## src/rtl/io_pkg.sv

```systemverilog
// rtl/io_pkg.sv - shared types and constants for the IO read arbiter
package io_pkg;

    // Default addr[7:2] codes of the two input-register ports (0xC0 / 0xC4).
    localparam logic [5:0] PORT0_SEL_DEF = 6'b110000;
    localparam logic [5:0] PORT1_SEL_DEF = 6'b110001;

    typedef enum logic [1:0] {
        IDLE = 2'd0,
        WAIT = 2'd1,
        RESP = 2'd2
    } state_t;

    typedef enum logic {
        ID_M0 = 1'b0,
        ID_M1 = 1'b1
    } req_id_t;

    // True when the byte address selects one of the two mapped input ports.
    function automatic logic sel_match(input logic [31:0] addr,
                                       input logic [5:0]  sel0,
                                       input logic [5:0]  sel1);
        return (addr[7:2] == sel0) || (addr[7:2] == sel1);
    endfunction

endpackage

```

## src/rtl/io_rr_pick.sv

```systemverilog
// rtl/io_rr_pick.sv - two-way round-robin winner select
//   req[1:0] : pending requests (bit 0 = m0, bit 1 = m1)
//   last_id  : requester granted most recently
//   win_id   : requester to grant now (only meaningful when req != 0)
module io_rr_pick
    import io_pkg::*;
(
    input  logic [1:0] req,
    input  req_id_t    last_id,
    output req_id_t    win_id
);

    always_comb begin
        win_id = ID_M0;
        if (req == 2'b11) begin
            // On a tie, hand the grant to whoever did not have it last.
            win_id = (last_id == ID_M0) ? ID_M1 : ID_M0;
        end else if (req[1]) begin
            win_id = ID_M1;
        end
    end

endmodule

```

## src/rtl/io_read_arbiter.sv

```systemverilog
// rtl/io_read_arbiter.sv - arbitrates two read requesters onto one input-register block
//   Optional feature macro: IO_ARB_ERR_EN (unmapped-address error response, adds rerr).
//   Ports:
//     io_clk, reset            : clock, asynchronous active-high reset
//     m0_req/m0_addr, m1_req/m1_addr : read requests (held until gnt)
//     m0_gnt, m1_gnt           : one-cycle acceptance pulses
//     m0_rvalid, m1_rvalid     : one-cycle read-data-valid pulses
//     rdata                    : shared read data, valid with an rvalid
//     io_addr, io_read_data    : address to / data from the input-register block
//     rerr                     : unmapped-address flag with rvalid (IO_ARB_ERR_EN only)
module io_read_arbiter
    import io_pkg::*;
#(
    parameter logic [5:0] PORT0_SEL   = PORT0_SEL_DEF,
    parameter logic [5:0] PORT1_SEL   = PORT1_SEL_DEF,
    parameter int         WAIT_CYCLES = 1
)
(
    input  logic        io_clk,
    input  logic        reset,
    input  logic        m0_req,
    input  logic [31:0] m0_addr,
    input  logic        m1_req,
    input  logic [31:0] m1_addr,
    output logic        m0_gnt,
    output logic        m1_gnt,
    output logic        m0_rvalid,
    output logic        m1_rvalid,
    output logic [31:0] rdata,
    output logic [31:0] io_addr,
`ifdef IO_ARB_ERR_EN
    output logic        rerr,
`endif
    input  logic [31:0] io_read_data
);

    localparam logic [2:0] WAIT_LOAD = 3'(WAIT_CYCLES - 1);

    state_t      state;
    req_id_t     owner;
    req_id_t     last_id;
    req_id_t     win_id;
    logic [2:0]  wait_cnt;
    logic [31:0] win_addr;
    logic        win_mapped;

    io_rr_pick u_pick (
        .req     ({m1_req, m0_req}),
        .last_id (last_id),
        .win_id  (win_id)
    );

    assign win_addr   = (win_id == ID_M1) ? m1_addr : m0_addr;
    assign win_mapped = sel_match(win_addr, PORT0_SEL, PORT1_SEL);

`ifdef IO_ARB_ERR_EN
    logic err_pend;
`else
    // Without the error feature every address takes the normal path.
    logic unused_win_mapped;
    assign unused_win_mapped = win_mapped;
`endif

    always_ff @(posedge io_clk or posedge reset) begin
        if (reset) begin
            state     <= IDLE;
            m0_gnt    <= 1'b0;
            m1_gnt    <= 1'b0;
            m0_rvalid <= 1'b0;
            m1_rvalid <= 1'b0;
            rdata     <= '0;
            io_addr   <= '0;
            wait_cnt  <= '0;
            owner     <= ID_M0;
            // Pointing at m1 makes the first tie go to m0.
            last_id   <= ID_M1;
`ifdef IO_ARB_ERR_EN
            err_pend  <= 1'b0;
            rerr      <= 1'b0;
`endif
        end else begin
            m0_gnt    <= 1'b0;
            m1_gnt    <= 1'b0;
            m0_rvalid <= 1'b0;
            m1_rvalid <= 1'b0;
`ifdef IO_ARB_ERR_EN
            rerr      <= 1'b0;
`endif
            case (state)
                IDLE: begin
                    if (m0_req || m1_req) begin
                        m0_gnt   <= (win_id == ID_M0);
                        m1_gnt   <= (win_id == ID_M1);
                        io_addr  <= win_addr;
                        owner    <= win_id;
                        last_id  <= win_id;
                        wait_cnt <= WAIT_LOAD;
`ifdef IO_ARB_ERR_EN
                        // Unmapped addresses answer immediately with an error.
                        err_pend <= !win_mapped;
                        state    <= win_mapped ? WAIT : RESP;
`else
                        state    <= WAIT;
`endif
                    end
                end
                WAIT: begin
                    if (wait_cnt == 3'd0) begin
                        state <= RESP;
                    end else begin
                        wait_cnt <= wait_cnt - 3'd1;
                    end
                end
                RESP: begin
`ifdef IO_ARB_ERR_EN
                    rdata <= err_pend ? 32'd0 : io_read_data;
                    rerr  <= err_pend;
`else
                    rdata <= io_read_data;
`endif
                    m0_rvalid <= (owner == ID_M0);
                    m1_rvalid <= (owner == ID_M1);
                    state     <= IDLE;
                end
                default: state <= IDLE;
            endcase
        end
    end

endmodule

```

## config.mk

```make
export PLATFORM = ihp-sg13g2
export DESIGN_NAME = io_read_arbiter
export DESIGN_NICKNAME = d
export VERILOG_FILES = /design/src/rtl/io_pkg.sv /design/src/rtl/io_rr_pick.sv /design/src/rtl/io_read_arbiter.sv
export SDC_FILE = /design/constraint.sdc
export NUM_CORES = 1
export LEC_CHECK = 0
export BUFFER_PORTS_ARGS = -buffer_cell sg13g2_buf_4
export CELL_PAD_IN_SITES_DETAIL_PLACEMENT = 1
export CELL_PAD_IN_SITES_GLOBAL_PLACEMENT = 1
export CORE_MARGIN = 17
export CORE_UTILIZATION = 35
export CTS_CLUSTER_DIAMETER = 80
export CTS_CLUSTER_SIZE = 5
export DETAILED_ROUTE_END_ITERATION = 16
export PLACE_DENSITY = 0.76
export SKIP_LAST_GASP = 1
export SYNTH_ARGS = -nofsm -noshare
export SYNTH_HDL_FRONTEND = slang
export SYNTH_SLANG_ARGS = --single-unit
```

## constraint.sdc

```tcl
create_clock -name io_clk -period 4.05 [get_ports io_clk]
set_input_delay 0.405 -clock io_clk [delete_from_list [all_inputs] [get_ports io_clk]]
set_output_delay 0.405 -clock io_clk [all_outputs]
set_load 0.005 [all_outputs]
```

=== After elaboration in Yosys (flattened, before gate mapping) ===
Index checks and enable logic that the tools add are counted.

* Input bits: 100
* Output and inout bits: 68
* Memories kept: 0
* Bits in writable memories: 0
* Memory bits (read-only): 0
* Bits in registers: 75
* Bits in latches: 0

* Shifts and indexed selects: 0
* Bitwise gates (word level): 2
* Reduce and logical (&&, ||, !) cells: 7
* Order comparisons: 0
* Add/sub/neg operators: 1
* Mux-type cells: 16
* Eq/ne operators: 6
* $mul: 0
* Div/mod/pow operators: 0

{| class="wikitable"
|+ Operators by type and width
! kind !! number
|-
| $mux 32 || 1
|-
| $mux 1 || 9
|-
| $mux 3 || 2
|-
| $ne 2x2->1 const B || 3
|-
| $pmux 3 s2 || 1
|-
| $eq 2x2->1 const B || 2
|-
| $mux 2 || 2
|-
| $pmux 2 s2 || 1
|-
| $reduce_and 2->1 || 2
|-
| $logic_not 3->1 || 1
|-
| $reduce_and 3->1 || 1
|-
| $sub 3x1->3 const B || 1
|-
| $eq 2x1->1 const B || 1
|-
| $logic_not 2->1 || 1
|-
| $not 1->1 || 2
|-
| $reduce_bool 2->1 || 1
|-
| $logic_or 1x1->1 || 1
|}

=== Depth between registers and ports, before layout ===
Gate-level depths: netlist of the first run.

* Depth after elaboration: 5
* Mapped depth: 6

=== Modules after synthesis ===
Synthesis of the first run repeated with hierarchy kept, for this count alone.

* Cells, all modules: 282
* Area, all modules: 5,867.8 sq um

{| class="wikitable"
|+ Modules (own cells, without submodules)
! module !! instances !! cells an instance !! area each (sq um)
|-
| io_read_arbiter || 1 || 280 || 5,846.0
|-
| io_rr_pick || 1 || 2 || 21.8
|}

=== Worst setup path after synthesis of the first run ===
Ideal clock, no wire load.

* Kind: input -> register
* From: in m0_req
* To: reg io_addr[10]
* Buffers on the path: 2
* Data required time: 3,928 ps
* Arrival time: 848 ps
* Slack: 3,080 ps
* Stages on the path: 6
* Cell sequence: nand2b_1 -> and3_1 -> buf_8 -> buf_4 -> a22oi_1 -> nand2_1

* Longest elaborated chain between the ends: 3
* Elaborated cells on any way between the ends: 5
* Those cells by class: 1 x eq/ne; 2 x mux; 2 x reduce/logical

{| class="wikitable"
|+ Ends and longest elaborated chain
! item !! line !! source
|-
| from (decl) || io_read_arbiter.sv:21 || <nowiki>input logic m0_req,</nowiki>
|-
| $eq 2x2->1 || io_rr_pick.sv:15 || <nowiki>if (req == 2'b11) begin</nowiki>
|-
| $mux 1 || io_rr_pick.sv:15 ||
|-
| $mux 32 || io_read_arbiter.sv:53 || <nowiki>assign win_addr = (win_id == ID_M1) ? m1_addr : m0_addr;</nowiki>
|-
| to (signal assigned) || io_read_arbiter.sv:94 || <nowiki>io_addr <= win_addr;</nowiki>
|-
| to (decl) || io_read_arbiter.sv:30 || <nowiki>output logic [31:0] io_addr,</nowiki>
|}

Several ways; a longest one is shown, not always the timed one.
A chain may end at the register's enable or synchronous reset.

=== Worst setup path after layout of the first run ===
* From: reg state[1]
* To: reg rdata[4]

* Longest elaborated chain between the ends: 1

{| class="wikitable"
|+ Ends and longest elaborated chain
! item !! line !! source
|-
| from (decl) || io_read_arbiter.sv:39 || <nowiki>state_t state;</nowiki>
|-
| from (signal assigned) || io_read_arbiter.sv:66 || <nowiki>state <= IDLE;</nowiki>
|-
| from (signal assigned) || io_read_arbiter.sv:103 || <nowiki>state <= WAIT;</nowiki>
|-
| from (signal assigned) || io_read_arbiter.sv:109 || <nowiki>state <= RESP;</nowiki>
|-
| $eq 2x2->1 || io_read_arbiter.sv:89 || <nowiki>case (state)</nowiki>
|-
| to (signal assigned) || io_read_arbiter.sv:119 || <nowiki>rdata <= io_read_data;</nowiki>
|-
| to (decl) || io_read_arbiter.sv:29 || <nowiki>output logic [31:0] rdata,</nowiki>
|}

No other way between the ends.

==> metrics.txt, run 1 <==
port buffer count=167; post_cts resized=0; vias in the first global route=2,844; DR vias=2,446; slowest CP cell=nor2b_1; min setup slack post-route=2410 ps; syn nets=345; max-fanout violation count=1; DR WL/cell=31.5 um; most frequent cell after synthesis=dfrbpq_1; clock skew=5.76 ps; Buf+Inv Stages, Crit Path=4; Hold Path Origin=m0_addr[7]; area share of the largest cell type after synthesis=64.9%; WP data arrival=1840 ps; first-pass GRT wire length=21,300 um; mapped cell area=5660 um2; Synth cell types=20; Crit. End Element=flop; fin nets=544; GRT Total Usage=7.43%; Clk pin slew, worst setup/hold paths=30 ps; final setup fails=0; Hold-fix buffers, CTS=0; Worst-Margin Slew=315 ps; Worst Hold Class=primary input to flop; synthesized area per cell=23.1 um2; share of layout cells above drive strength 1=41.4%; pin count of the biggest net entering global routing=17; Max stage delay on crit path=260 ps; Hold Path Sink=io_addr[7]; worst-case reg-to-reg path depth=6; CTS H-tree depth=4; Setup WS pre-CTS=2320 ps; utilization after layout=53.1%; worst r2r dst=rdata[4]; Num CTS Buffers=17; Switch Pwr=643 uW; Pint=2340 uW; setup TNS=0 ps; Ant. Diodes=0; f_max=0.611 GHz; fin. max-slew vios=0; clock network fraction of total power=16.5%; TritonCTS clock tree=built; PD cells=355 nW/um2; total of max-cap violations=0; Max transition margin=87.4%; synthesized flop and latch total=75; synth warn=1; Post-route DRC=0; required time of the critical path=4260 ps; WHS Path Cells=3; Max Fanout on Critical Path=8; R2R Path Start=state[1]; Worst Hold Slack=240 ps; Seq/Total Area, Yosys=64.9%; synth top area cells=dfrbpq_1 (65%), mux2_1 (11%), nand2_1 (8.2%); antenna violations before repair=0; sequential power share=53.7%; failing checks=max-fanout violations; startpoint types=flop; Critical Path Most Common Cell=buf_1; Synth area leader=dfrbpq_1; total grt overflow=0; Post-DP HPWL=12,000 um; Antenna Nets Post-Route=0; die width=161 um; Post-synth top cells=dfrbpq_1 (75), nand2_1 (64), mux2_1 (35); Tapcells=0; R2R Setup Slk=2410 ps; root buf cell=buf_4; Initial DRC Count=99; die area=26,000 um2; Worst-Skew Late Latency=330 ps; cell leakage power=0.498 uW; worst vdd ir=0.00509 V; CP startpoint=state[1]; row count=33; P&R area growth vs syn=48.2%; Synth Instances=245; GPL Wtd Cong=0.541; Starting Density=35.8%; # IOs=168; fin crit period=1640 ps; TritonRoute pass-1 iters=4; crit path cell chain=nor2b_1, buf_1, buf_1, buf_1, buf_1, mux2_1; WS Path Type=flop to flop; Tcrit/Tclk final=40.4%; RSZ-0062 raised after global routing=false; CP top delay family=buffers and inverters; largest buffer count on any clock path=2; final hold violation count=0; Avg Vias per Cell=5.47; routed wire length=14,100 um; dominant synthesized flop cell=dfrbpq_1; Setup Buffers After CTS=0; core footprint=15,800 um2; Die Ht=161 um; combinational share of power=29.9%; status=complete, but fails checks; CTS sink cnt=75; switching portion of total power=21.6%
==> cell type report <==
| cell class | instances | area [um2] |
|---|---|---|
| fillers | 1000 | 7410 |
| flip-flops and latches | 75 | 3670 |
| repair buffers | 196 | 2630 |
| multi-input cells | 152 | 1660 |
| clock buffers | 17 | 392 |
| clock inverters | 5 | 27.2 |
| inverters | 2 | 10.9 |
==> per-layer routing <==
| layer | global-route usage, % | wire [um] | vias to the layer above |
|---|---|---|---|
| Metal1 | - | - | 1314 |
| Metal3 | 13.0 | 6830 | 20 |
| Metal2 | 17.1 | 7160 | 1112 |
| Metal4 | 0 | 88 | 0 |
| Metal5 | 0 | 0 | - |
==> worst register-to-register path, stage by stage (launching register included) <==
cell and delay (ps):
dfrbpq_1 200, nor2b_1 260, buf_1 200, buf_1 170, buf_1 220, buf_1 260, mux2_1 210
==> power by group through the flow <==
stage	Clock, uW	Combinational [uW]	Sequential (uW)
after global routing	536	974	1630
after detailed placement	0	905	1610
after CTS	505	909	1610
after global placement	0	887	1600
final	492	891	1600
after floorplan	0	435	1590
==> cells by family (layout without fill, tap and decap cells) <==
logic type / Yosys count / in the layout / share of synthesized area [%]
muxes: 35 / 35 / 11.2
DFF: 75 / 75 / 64.9
and+or+nand+nor: 80 / 80 / 11.0
buffers and inverters: 18 / 220 / 5.86
AOI/OAI and AO/OA: 37 / 37 / 7.09
==> how the worst max path moves through the flow <==
stage,slack [ps],cells after the start,endpoint
floorplan,2130,1,io_addr[0]
global placement,2390,9,io_addr[27]
detailed placement,2320,9,io_addr[23]
CTS,2380,6,rdata[27]
global route,2270,6,rdata[27]
finish,2410,6,rdata[4]
==> through the flow <==
stage	instances	power [uW]	instance area, um2
floorplan	245	2020	5660
global placement	425	2490	7980
detailed placement	425	2520	7980
CTS	447	3020	8400
global route	447	3140	8400
finish	447	2980	8400
==> registers in the layout (all words and copies together) (netlist names) <==
register,flops
owner,1
wait_cnt,3
m1_gnt,1
last_id,1
state,2
io_addr,32
rdata,32
m1_rvalid,1
m0_rvalid,1
m0_gnt,1
==> layout by cell type, fill, tap and decap left out <==
cell      netlist  routed
buf_4           3     168
dfrbpq_1       75      75
nand2_1        64      64
mux2_1         35      35
a22oi_1        31      31
buf_1           0      29
buf_8          11      16
inv_1           2       7
nor2_1          3       3
o21ai_1         3       3
a21o_1          3       3
and3_1          3       3
nor2b_1         2       2
nand2b_1        2       2
or2_1           1       1
nor2_2          1       1
nand3_1         1       1
or3_1           1       1
nor3_1          1       1
and2_1          1       1
(Power assumes the default switching activity.)
==> run 2, diff against run 1 <==
--- a/config.mk
+++ b/config.mk
@@ -5,6 +5,7 @@
 export SDC_FILE = /design/constraint.sdc
 export NUM_CORES = 1
 export LEC_CHECK = 0
+export ABC_AREA = 1
 export BUFFER_PORTS_ARGS = -buffer_cell sg13g2_buf_4
 export CELL_PAD_IN_SITES_DETAIL_PLACEMENT = 1
 export CELL_PAD_IN_SITES_GLOBAL_PLACEMENT = 1
@@ -13,7 +14,7 @@
 export CTS_CLUSTER_DIAMETER = 80
 export CTS_CLUSTER_SIZE = 5
 export DETAILED_ROUTE_END_ITERATION = 16
-export PLACE_DENSITY = 0.76
+export PLACE_DENSITY = 0.75
 export SKIP_LAST_GASP = 1
 export SYNTH_ARGS = -nofsm -noshare
 export SYNTH_HDL_FRONTEND = slang
==> constraint.sdc (replaced) <==
create_clock -name io_clk -period 1.55 [get_ports io_clk]
set_input_delay 0.155 -clock io_clk [delete_from_list [all_inputs] [get_ports io_clk]]
set_output_delay 0.155 -clock io_clk [all_outputs]
set_load 0.005 [all_outputs]
==> metrics.txt, run 2 <==
commonest non-fill, non-tap cells in the layout=buf_4 (169), dfrbpq_1 (75), nand3_1 (67); vias in the first global route=3,350; routed wire length=16,800 um; register area=3670 um2; GPL Wtd Cong=0.593; Synth Instances=303; Multi-input gate area=2100 um2; Metal2 WL=8320 um; most frequent cell after synthesis=dfrbpq_1; # IOs=168; Top Registers=io_addr x32, rdata x32, wait_cnt x3; antenna violations before repair=0; Initial DRC Count=107; Worst Hold Class=primary input to flop; synthesized area per cell=20.8 um2; Hold-fix buffers, CTS=0; WP data arrival=1400 ps; Buf+Inv Stages, Crit Path=3; PD cells=882 nW/um2; total grt overflow=0; post_cts resized=0; Starting Density=35.6%; final setup fails=0; die width=168 um; largest buffer count on any clock path=2; area share of the largest cell type after synthesis=58.2%; row count=35; final hold violation count=0; commonest non-fill, non-tap cell in the layout=buf_4; synth top area cells=dfrbpq_1 (58%), nand3_1 (9.6%), mux2_1 (9.2%); core footprint=17,700 um2; Post-DP HPWL=13,600 um; design area=9460 um2; Seq/Total Area, Yosys=58.2%; top routing layer used=Metal4; CTS sink cnt=75; synth warn=1; root buf cell=buf_4; dominant synthesized flop cell=dfrbpq_1; TritonCTS clock tree=built; synthesized flop and latch total=75; WHS Path Cells=3; share of layout cells above drive strength 1=42.6%; mapped cell area=6310 um2; Ant. Diodes=0; min setup slack post-route=357 ps; startpoint types=flop; Worst-Skew Late Latency=330 ps; worst-case reg-to-reg path depth=7; f_max=0.838 GHz; pin count of the biggest net entering global routing=17; CTS H-tree depth=4; Tcrit/Tclk final=77.0%; first-pass GRT wire length=24,600 um; Synth area leader=dfrbpq_1; syn nets=403; final cell count without fillers=537; Worst-Margin Slew=295 ps; status=complete, but fails checks; WS Path Type=flop to flop; DR WL/cell=31.3 um; CP top delay family=simple AND/OR/NAND/NOR gates; stages on the worst setup path=7; Die Ht=168 um; cell leakage power=0.555 uW; fin nets=634; total of max-cap violations=0; RSZ-0062 raised after global routing=false; Max stage delay on crit path=250 ps; port buffer count=167; slowest CP cell=nor2_2; failing checks=max-fanout violations; Crit. End Element=flop; Num CTS Buffers=17; fin crit period=1190 ps; Clk pin slew, worst setup/hold paths=30 ps; Tapcells=0; Max Fanout on Critical Path=8; TritonRoute pass-1 iters=4; GRT Total Usage=7.82%; fin. max-slew vios=0; Antenna Nets Post-Route=0; P&R area growth vs syn=49.9%; placed inst area=8680 um2; Metal3 wire len=8400 um; Synth cell types=19; Final Power=8350 uW; Setup Buffers After CTS=0; Setup WS pre-CTS=349 ps; DR vias=3,005; worst vdd ir=0.0188 V; setup TNS=0 ps; # fillers=1,133; Metal4 WL=77 um; Max transition margin=88.3%; Avg Vias per Cell=5.60; crit path cell chain=inv_2, nand2_1, nor2_2, buf_2, buf_2, nand3_1, nand3_1; Post-synth top cells=dfrbpq_1 (75), nand3_1 (67), nand4_1 (33); Post-route DRC=0; max-fanout violation count=1; die area=28,300 um2; Placed Cells=493; clock skew=4.29 ps; required time of the critical path=1760 ps
run 2: changes by cell type in the layout (fill, tap and decap cells not counted), sizes merged, moves of 3 or more:
cell         delta
nand2          -18
nand4          +33
buf            +18
a21o            -3
a22oi          -31
mux2            -3
nor2            +4
nand3          +66
dlygate4sd3    +22
and3            -3
inv            +11
run 2: kinds of logic (layout without fill, tap and decap cells):
kind of cell           after synthesis  in the layout  share of synthesized area (%)
AO/OA/AOI/OAI                        3              3                          0.431
buffers and inverters               37            271                           8.51
flip-flops                          75             75                           58.2
multiplexers                        32             32                           9.20
AND/OR/NAND/NOR                    156            156                           23.7
run 2: metal layers:
| metal | track usage, % | vias up |
|---|---|---|
| Metal3 | 13.9 | 22 |
| Metal2 | 17.6 | 1385 |
| Metal4 | 0.0482 | 0 |
| Metal5 | 0 | - |
| Metal1 | - | 1598 |
run 2: path summary, 6_finish.rpt:
| kind | slack, ps | end | startpoint |
|---|---|---|---|
| max | 360 | io_addr[23] | state[1] |
| min | 10 | io_addr[4] | m0_addr[4] |
| max reg2reg | 360 | io_addr[23] | state[1] |
| min reg2reg | 260 | m0_rvalid | owner |
| max in group asynchronous | 1010 | owner | reset |
| min in group asynchronous | 70 | io_addr[1] | reset |
run 2: area by class of cell:
type,count,area share (%)
clock inverter,5,0.288
timing repair buffer,236,33.4
sequential,75,38.8
inverter,13,1.13
clock buffer,17,4.14
multi-input combinational,191,22.2
run 2: through the flow:
step | hold WS [ps] | util [%]
after floorplan | 231 | -
after global placement | 238 | 49.0
after detailed placement | 254 | 49.0
after CTS | 3.41 | 51.4
after global routing | 0.152 | 53.4
final | 14.0 | 53.4
run 2: report_power, final:
group,switching [uW],internal (uW),total [uW]
Combinational,1150,1620,2770
Clock,515,786,1300
Sequential,382,3900,4280
run 2: tightest hold or removal path: stages:
cell     delay, ps
buf_4           60
nand3_1         40
nand3_1         50
==> run 3, diff against run 2 <==
==> constraint.sdc (replaced) <==
create_clock -name io_clk -period 1.24 [get_ports io_clk]
set_input_delay 0.124 -clock io_clk [delete_from_list [all_inputs] [get_ports io_clk]]
set_output_delay 0.124 -clock io_clk [all_outputs]
set_load 0.005 [all_outputs]
==> metrics.txt, run 3 (same netlist as run 2, synthesis figures left out) <==
status=complete, but fails checks; failing checks=max-fanout violations; CTS sink cnt=75; startpoint types=flop; DR WL/cell=33.0 um; Hold Path Sink=io_addr[29]; RSZ-0062 raised after global routing=false; Worst-Skew Late Latency=340 ps; final hold violation count=0; TritonCTS clock tree=built; setup TNS=0 ps; worst-case reg-to-reg path depth=8; WHS Path Cells=3; Metal3 wire len=8900 um; CTS H-tree depth=4; final setup fails=0; antenna violations before repair=0; Antenna Nets Post-Route=0; Starting Density=35.6%; fin. max-slew vios=0; Num CTS Buffers=17; DR vias=3,372; pin count of the biggest net entering global routing=17; Hold Path Origin=m0_addr[29]; total of max-cap violations=0; die area=28,300 um2; commonest non-fill, non-tap cells in the layout=buf_4 (169), dlygate4sd3_1 (79), dfrbpq_1 (75); f_max=0.901 GHz; port buffer count=167; Worst Hold Class=primary input to flop; commonest non-fill, non-tap cell in the layout=buf_4; WS Path Type=flop to flop; row count=35; Worst-Margin Slew=318 ps; total grt overflow=0; cell leakage power=0.501 uW; min setup slack post-route=130 ps; first-pass GRT wire length=29,500 um; Tcrit/Tclk final=89.5%; Top Registers=io_addr x32, rdata x32, wait_cnt x3; R2R Setup Slk=130 ps; # IOs=168; core footprint=17,700 um2; P&R area growth vs syn=67.0%; Metal4 WL=452 um; Clk pin slew, worst setup/hold paths=30 ps; max-fanout violation count=1; PD cells=1020 nW/um2; fin crit period=1110 ps; worst vdd ir=0.0128 V; Avg Vias per Cell=5.60; Max transition margin=87.3%; share of layout cells above drive strength 1=38.7%; TritonRoute pass-1 iters=4; R2R Path Start=state[0]; clock skew=8.04 ps; Post-DP HPWL=13,900 um; Max Fanout on Critical Path=8; fin nets=699; Final Power=10,800 uW; Crit. End Element=flop; largest buffer count on any clock path=2; Initial DRC Count=151; vias in the first global route=3,839; routed wire length=19,900 um; Ant. Diodes=0; Setup WS pre-CTS=154 ps; root buf cell=buf_4; Tapcells=0; WP data arrival=1320 ps; Die Ht=168 um; GRT Total Usage=9.48%; utilization after layout=59.5%; post_cts resized=0; Metal2 WL=10,500 um; die width=168 um; GPL Wtd Cong=0.586; worst r2r dst=io_addr[15]; required time of the critical path=1450 ps; Post-route DRC=0
## run 3: through the flow
| step | hold WS (ps) | area (um2) | std cells |
|---|---|---|---|
| 6_report | 10.8 | 10500 | 602 |
| 4_1_cts | 0.802 | 10500 | 598 |
| 5_1_grt | 0.752 | 10500 | 602 |
| 3_3_place_gp | 236 | 8830 | 501 |
| 2_1_floorplan | 231 | 6310 | 303 |
| 3_5_place_dp | 246 | 8830 | 501 |
## run 3: critical path, stage by stage, from the launching register on
cell and delay [ps]:
dfrbpq_1 220, inv_2 50, nand2_1 60, nor2_2 100, buf_8 120, buf_8 90, buf_2 120, nand3_1 140
nand3_1 80
## run 3: repair_timing
action	in CTS	in global routing
endpoints found under the hold margin	58	4
hold buffers	75	4
setup buffers	0	0
## run 3: worst max-delay path by stage
stage | slack [ps] | from | endpoint
after detailed placement | 150 | state[1] | io_addr[28]
final | 130 | state[0] | io_addr[15]
after floorplan | 260 | reset | io_addr[0]
after global placement | 220 | m1_req | io_addr[8]
after global routing | 80 | state[0] | io_addr[15]
after CTS | 150 | state[1] | io_addr[28]
## run 3: power breakdown
| group | total (uW) | switching (uW) | internal (uW) |
|---|---|---|---|
| clock network | 1620 | 634 | 984 |
| registers | 5370 | 504 | 4870 |
| logic | 3800 | 1580 | 2220 |
## run 3: per-layer routing
layer	global-route usage (%)	part of all wire [%]
Metal5	0	0
Metal4	0.209	2.3
Metal3	14.9	45
Metal2	23.9	53
## run 3: cell type report
cell class,instances,area (um2)
Fill cell,1068,7170
Timing Repair Buffer,301,4240
Sequential cell,75,3670
Multi-Input combinational cell,191,2100
Clock buffer,17,392
Inverter,13,107
Clock inverter,5,27.2
